File: src/rtl/regfile_wb_ctrl_if.sv
// Writeback/issue bus between the execute/memory stages, decode and the
// register-file writeback controller.
interface regfile_wb_ctrl_if #(
    parameter int N = 16
);
    logic         a_valid;
    logic         a_ready;
    logic [2:0]   a_addr;
    logic [N-1:0] a_data;
    logic         b_valid;
    logic         b_ready;
    logic [2:0]   b_addr;
    logic [N-1:0] b_data;
    logic         issue_valid;
    logic         issue_wr;
    logic [2:0]   issue_waddr;
    logic [2:0]   issue_raddr1;
    logic [2:0]   issue_raddr2;
    logic         issue_stall;
    logic         rf_write_enable;
    logic [2:0]   rf_write_addr;
    logic [N-1:0] rf_write_data;
    logic [7:0]   pending;

    modport slave (
        input  a_valid, a_addr, a_data,
        input  b_valid, b_addr, b_data,
        input  issue_valid, issue_wr, issue_waddr, issue_raddr1, issue_raddr2,
        output a_ready, b_ready, issue_stall,
        output rf_write_enable, rf_write_addr, rf_write_data, pending
    );

    modport master (
        output a_valid, a_addr, a_data,
        output b_valid, b_addr, b_data,
        output issue_valid, issue_wr, issue_waddr, issue_raddr1, issue_raddr2,
        input  a_ready, b_ready, issue_stall,
        input  rf_write_enable, rf_write_addr, rf_write_data, pending
    );
endinterface

File: src/rtl/regfile_wb_ctrl.sv
// Writeback arbiter (ALU vs memory) plus RAW/WAW pending scoreboard for the 8-entry RF.
// Optional feature: WB_RR_ARB_EN selects round-robin conflicts; otherwise memory always wins.
module regfile_wb_ctrl #(
    parameter int N = 16
) (
    input logic         clk,
    input logic         rst,
    regfile_wb_ctrl_if.slave wb
);
    logic         a_win;
    logic         a_grant;
    logic         b_grant;
    logic         accept;
    logic         issue_acc;
    logic [2:0]   sel_addr;
    logic [N-1:0] sel_data;

    logic         we_q,   we_d;
    logic [2:0]   wa_q,   wa_d;
    logic [N-1:0] wd_q,   wd_d;
    logic [7:0]   pend_q, pend_d;

`ifdef WB_RR_ARB_EN
    typedef enum logic {GRANT_A = 1'b0, GRANT_B = 1'b1} grant_e;
    grant_e last_q, last_d;

    assign a_win = (last_q == GRANT_B);

    always_comb begin
        last_d = last_q;
        if (wb.a_valid && wb.b_valid)
            last_d = a_win ? GRANT_A : GRANT_B;
    end

    always_ff @(posedge clk) begin
        if (!rst) last_q <= GRANT_B;
        else      last_q <= last_d;
    end
`else
    assign a_win = 1'b0;
`endif

    assign a_grant   = wb.a_valid & (~wb.b_valid | a_win);
    assign b_grant   = wb.b_valid & (~wb.a_valid | ~a_win);
    assign accept    = a_grant | b_grant;
    assign sel_addr  = a_grant ? wb.a_addr : wb.b_addr;
    assign sel_data  = a_grant ? wb.a_data : wb.b_data;

    // Stall looks only at registered pending; a same-cycle clear does not unblock.
    assign wb.issue_stall = wb.issue_valid & (pend_q[wb.issue_raddr1] | pend_q[wb.issue_raddr2]
                                              | (wb.issue_wr & pend_q[wb.issue_waddr]));
    assign issue_acc      = wb.issue_valid & ~wb.issue_stall;

    always_comb begin
        we_d   = accept;
        wa_d   = wa_q;
        wd_d   = wd_q;
        pend_d = pend_q;
        if (accept) begin
            wa_d = sel_addr;
            wd_d = sel_data;
        end
        // Clear first so a same-register set in the same cycle wins.
        if (we_q)
            pend_d[wa_q] = 1'b0;
        if (issue_acc && wb.issue_wr)
            pend_d[wb.issue_waddr] = 1'b1;
    end

    always_ff @(posedge clk) begin
        if (!rst) begin
            we_q   <= 1'b0;
            wa_q   <= 3'd0;
            wd_q   <= '0;
            pend_q <= 8'h00;
        end else begin
            we_q   <= we_d;
            wa_q   <= wa_d;
            wd_q   <= wd_d;
            pend_q <= pend_d;
        end
    end

    assign wb.a_ready         = a_grant;
    assign wb.b_ready         = b_grant;
    assign wb.rf_write_enable = we_q;
    assign wb.rf_write_addr   = wa_q;
    assign wb.rf_write_data   = wd_q;
    assign wb.pending         = pend_q;
endmodule
File: src/flat_wrapper.sv
// flat-port wrapper written by rule: the top's interface ports become plain ports
module regfile_wb_ctrl_flat 
#(
    parameter int N = 16
)
  (clk, rst, wb_a_valid, wb_a_addr, wb_a_data, wb_b_valid, wb_b_addr, wb_b_data, wb_issue_valid, wb_issue_wr, wb_issue_waddr, wb_issue_raddr1, wb_issue_raddr2, wb_a_ready, wb_b_ready, wb_issue_stall, wb_rf_write_enable, wb_rf_write_addr, wb_rf_write_data, wb_pending);
  regfile_wb_ctrl_if #(.N(N)) wb_i ();
  input logic clk;
  input logic rst;
  input wire logic [$bits(wb_i.a_valid)-1:0] wb_a_valid;
  input wire logic [$bits(wb_i.a_addr)-1:0] wb_a_addr;
  input wire logic [$bits(wb_i.a_data)-1:0] wb_a_data;
  input wire logic [$bits(wb_i.b_valid)-1:0] wb_b_valid;
  input wire logic [$bits(wb_i.b_addr)-1:0] wb_b_addr;
  input wire logic [$bits(wb_i.b_data)-1:0] wb_b_data;
  input wire logic [$bits(wb_i.issue_valid)-1:0] wb_issue_valid;
  input wire logic [$bits(wb_i.issue_wr)-1:0] wb_issue_wr;
  input wire logic [$bits(wb_i.issue_waddr)-1:0] wb_issue_waddr;
  input wire logic [$bits(wb_i.issue_raddr1)-1:0] wb_issue_raddr1;
  input wire logic [$bits(wb_i.issue_raddr2)-1:0] wb_issue_raddr2;
  output wire logic [$bits(wb_i.a_ready)-1:0] wb_a_ready;
  output wire logic [$bits(wb_i.b_ready)-1:0] wb_b_ready;
  output wire logic [$bits(wb_i.issue_stall)-1:0] wb_issue_stall;
  output wire logic [$bits(wb_i.rf_write_enable)-1:0] wb_rf_write_enable;
  output wire logic [$bits(wb_i.rf_write_addr)-1:0] wb_rf_write_addr;
  output wire logic [$bits(wb_i.rf_write_data)-1:0] wb_rf_write_data;
  output wire logic [$bits(wb_i.pending)-1:0] wb_pending;
  assign wb_i.a_valid = wb_a_valid;
  assign wb_i.a_addr = wb_a_addr;
  assign wb_i.a_data = wb_a_data;
  assign wb_i.b_valid = wb_b_valid;
  assign wb_i.b_addr = wb_b_addr;
  assign wb_i.b_data = wb_b_data;
  assign wb_i.issue_valid = wb_issue_valid;
  assign wb_i.issue_wr = wb_issue_wr;
  assign wb_i.issue_waddr = wb_issue_waddr;
  assign wb_i.issue_raddr1 = wb_issue_raddr1;
  assign wb_i.issue_raddr2 = wb_issue_raddr2;
  assign wb_a_ready = wb_i.a_ready;
  assign wb_b_ready = wb_i.b_ready;
  assign wb_issue_stall = wb_i.issue_stall;
  assign wb_rf_write_enable = wb_i.rf_write_enable;
  assign wb_rf_write_addr = wb_i.rf_write_addr;
  assign wb_rf_write_data = wb_i.rf_write_data;
  assign wb_pending = wb_i.pending;
  regfile_wb_ctrl #(.N(N)) u_core (.clk(clk), .rst(rst), .wb(wb_i));
endmodule
File: config.mk
export PLATFORM = ihp-sg13g2
export DESIGN_NAME = regfile_wb_ctrl_flat
export DESIGN_NICKNAME = d
export VERILOG_FILES = /design/src/rtl/regfile_wb_ctrl_if.sv /design/src/rtl/regfile_wb_ctrl.sv /design/src/flat_wrapper.sv
export SDC_FILE = /design/constraint.sdc
export NUM_CORES = 1
export LEC_CHECK = 0
export ABC_CLOCK_PERIOD_IN_PS = 1050
export CORE_MARGIN = 17
export CORE_UTILIZATION = 45
export CTS_CLUSTER_DIAMETER = 40
export CTS_CLUSTER_SIZE = 8
export DETAILED_ROUTE_END_ITERATION = 10
export DONT_BUFFER_PORTS = 1
export HOLD_SLACK_MARGIN = 0.12
export PLACE_DENSITY = 0.69
export SLEW_MARGIN = 5
export SYNTH_ARGS = -nofsm -noshare
export SYNTH_HDL_FRONTEND = slang
export SYNTH_SLANG_ARGS = --single-unit
File: constraint.sdc
create_clock -name clk -period 1.05 [get_ports clk]
set_clock_uncertainty 0.15 [all_clocks]
set_input_delay 0.21 -clock clk [delete_from_list [all_inputs] [get_ports clk]]
set_output_delay 0.21 -clock clk [all_outputs]
set_load 0.01 [all_outputs]
==> flow_summary.ini <==
[sta]
final-setup-viol-count = 9
hold_slack_ns = -0.00497
slew-limit-headroom_pct = 91.5
hold_viol_final = 1
period_share_pct = 123
drv_fanout = 0
slew_violations = 0
rsz0062_at_grt = yes
fmax_ghz = 0.775
finalCriticalPeriod_ns = 1.29
setup_ws_ns = -0.240
tightestPinTransition_ns = 0.213

[global_routing]
antenna_found_initial = 0
grtUsageTotal_pct = 6.98
gr-total-overflow = 0
grt_pass1_wl_um = 10700
grt_pass1_vias = 1591
grt_max_degree = 42

[final_layout]
drive_gt1_share_pct = 11.9
final_cells = 270
nets = 325
syn_to_final_growth_pct = 22.0
final_cell_area_sq_um = 3850
multi_input_area_sq_um = 1640
fillerInstances = 348
seq_area_sq_um = 1390
diodes = 0

[die]
die-area_sq_um = 13900
fp-row-count = 21
num_io_pins = 84
die_w_um = 118
dieHeight_um = 118
core-area_sq_um = 6590
start_util_pct = 47.9
num_tap_cells = 0

[min_path]
min-delay-start = wb_a_valid
min_path_type = in -> reg

[critical_path]
r2r_start = u_core.wb.pending[5]
crit_required_ns = 0.69
path_class = reg -> out
startpoint_type = register
endpoint_kind = primary output
critical_path.max_fanout = 4
cp.arrival_ns = 0.93
startpoint = u_core.wb.pending[5]

[route]
drtIter0Drc = 60
drc = 0
viasPerCell = 5.73
ant_nets = 0
wl_um = 6960
wire_per_inst_um = 25.8
route.vias.total = 1547
dr.pass1.iters = 4

[synth]
synth_largest_area_cell = dfrbpq_1
yosysSeqAreaShare_pct = 43.4
postSynthAreaPerCell_sq_um = 15.0
ys.flop_type = dfrbpq_1
ys.warnings.count = 1
ys_ff_latch = 28
postSynthCellCount = 210
synth_top_cell_area_share_pct = 43.4
synth_cell_types = 25
ys_top_cells_by_area = dfrbpq_1 43%, o21ai_1 8.0%, nor2b_1 7.2%
synth_area_sq_um = 3160

[clock_tree]
ctsHoldBuffers = 13
numCtsBuffers = 5
path_clk_slew_ns = 0.05
clock_path_buffers = 2
cts_tree = done
cts_num_sinks = 28
clock_latency_ns = 0.20
clockRootBuffer = buf_4
h-tree-depth = 2

[run]
drv_cap = 0

[placed_design]
portBuffers = 0
dp.cells = 242
dp_slack_ns = -0.151
place_congestion = 0.522
hpwl_um = 5150
placed_cell_area_sq_um = 3400

[run_status]
violations = negative hold slack, negative setup slack
status = complete, but fails checks

[power]
ir_drop_mv = 6.01
p_per_area_nw_per_um2 = 560
leakage_nw = 195
-- final timing paths --
| path | depth (start not counted) | slack, ns | endpoint |
|---|---|---|---|
| max | 5 | -0.24 | wb_issue_stall |
| min | 2 | -0.005 | u_core.wb.rf_write_enable |
| max reg2reg | 6 | -0.15 | u_core.wb.pending[4] |
| min reg2reg | 3 | 0.24 | u_core.wb.pending[3] |
-- stage by stage --
step	power (mW)	TNS, ns	util, %
floorplan	1.72	-0.363	-
global placement	1.72	-0.839	51.6
detailed placement	1.73	-0.895	51.6
CTS	2.17	-4.38	57.8
global route	2.25	-1.99	58.4
finish	2.16	-1.22	58.4
-- area by class of cell --
class / instances / share of cell area (%)
inverter: 4 / 0.565
timing repair buffer: 44 / 13.7
clock buffer: 5 / 1.88
multi-input combinational: 161 / 42.6
tie: 28 / 5.28
sequential: 28 / 36.0
-- cell usage in the layout, fill, tap and decap left out, drive strengths merged --
master       Yosys  final
nand4            1      1
dlygate4sd2      0      1
nand2           23     23
and3             1      1
nor4             1      1
a21oi           20     20
inv              4      4
nand3           16     16
dlygate4sd3      0     12
mux2             6      6
nand3b           1      1
nor2b           25     25
o21ai           28     28
or2              3      3
dfrbpq          28     28
nor2             3      3
a22oi            2      2
or4              4      4
buf             16     36
tiehi            1     28
nand2b           2      2
and2            20     20
mux4             4      4
a21o             1      1
-- flip-flops by register name, summed over array words and instances (netlist names) --
| register | count |
|---|---|
| u_core.wb.pending | 8 |
| u_core.wb.rf_write_enable | 1 |
| u_core.wb.rf_write_data | 16 |
| u_core.wb.rf_write_addr | 3 |
-- cell usage after synthesis (2+ instances only) --
master / count
a21oi_1: 20
a22oi_1: 2
and2_1: 20
buf_1: 14
dfrbpq_1: 28
inv_1: 4
mux2_1: 5
mux4_1: 4
nand2_1: 23
nand2b_1: 2
nand3_1: 16
nor2_1: 3
nor2b_1: 25
o21ai_1: 28
or2_2: 3
or4_1: 4
-- routing by layer --
metal,track usage [%],vias up,wire length [um]
Metal1,-,841,-
Metal2,18.4,686,3950
Metal3,10.5,20,2920
Metal4,0,0,83
Metal5,0,-,0
-- repair_timing --
item                                    4_1_cts  5_1_grt
pin swaps                                     9        5
gates resized for setup                      13       10
gates cloned                                  0        0
setup buffers                                 8        1
hold endpoints to repair                     28       22
endpoints found under the setup margin        9       31
-- power by group --
| part | internal, mW | total (mW) | switching (mW) |
|---|---|---|---|
| sequential | 1.50 | 1.54 | 0.0359 |
| combinational | 0.134 | 0.227 | 0.0929 |
| clock | 0.176 | 0.396 | 0.219 |
| total | 1.81 | 2.16 | 0.348 |
-- kinds of logic (layout without fill, tap and decap cells) --
| group | count (synthesis) | in the layout | synth area share (%) |
|---|---|---|---|
| AOI/OAI and AO/OA | 51 | 51 | 14.9 |
| muxes | 10 | 10 | 8.33 |
| DFF | 28 | 28 | 43.4 |
| buffers and inverters | 20 | 53 | 4.66 |
| other | 1 | 28 | 0.230 |
| and+or+nand+nor | 100 | 100 | 28.4 |
-- critical path: stages, from the launching register on --
cell,delay [ns]
dfrbpq_2,0.20
buf_2,0.09
mux2_1,0.12
a22oi_1,0.11
a21o_1,0.14
a21oi_2,0.08
Note: power is estimated with default switching activity, not from simulation.
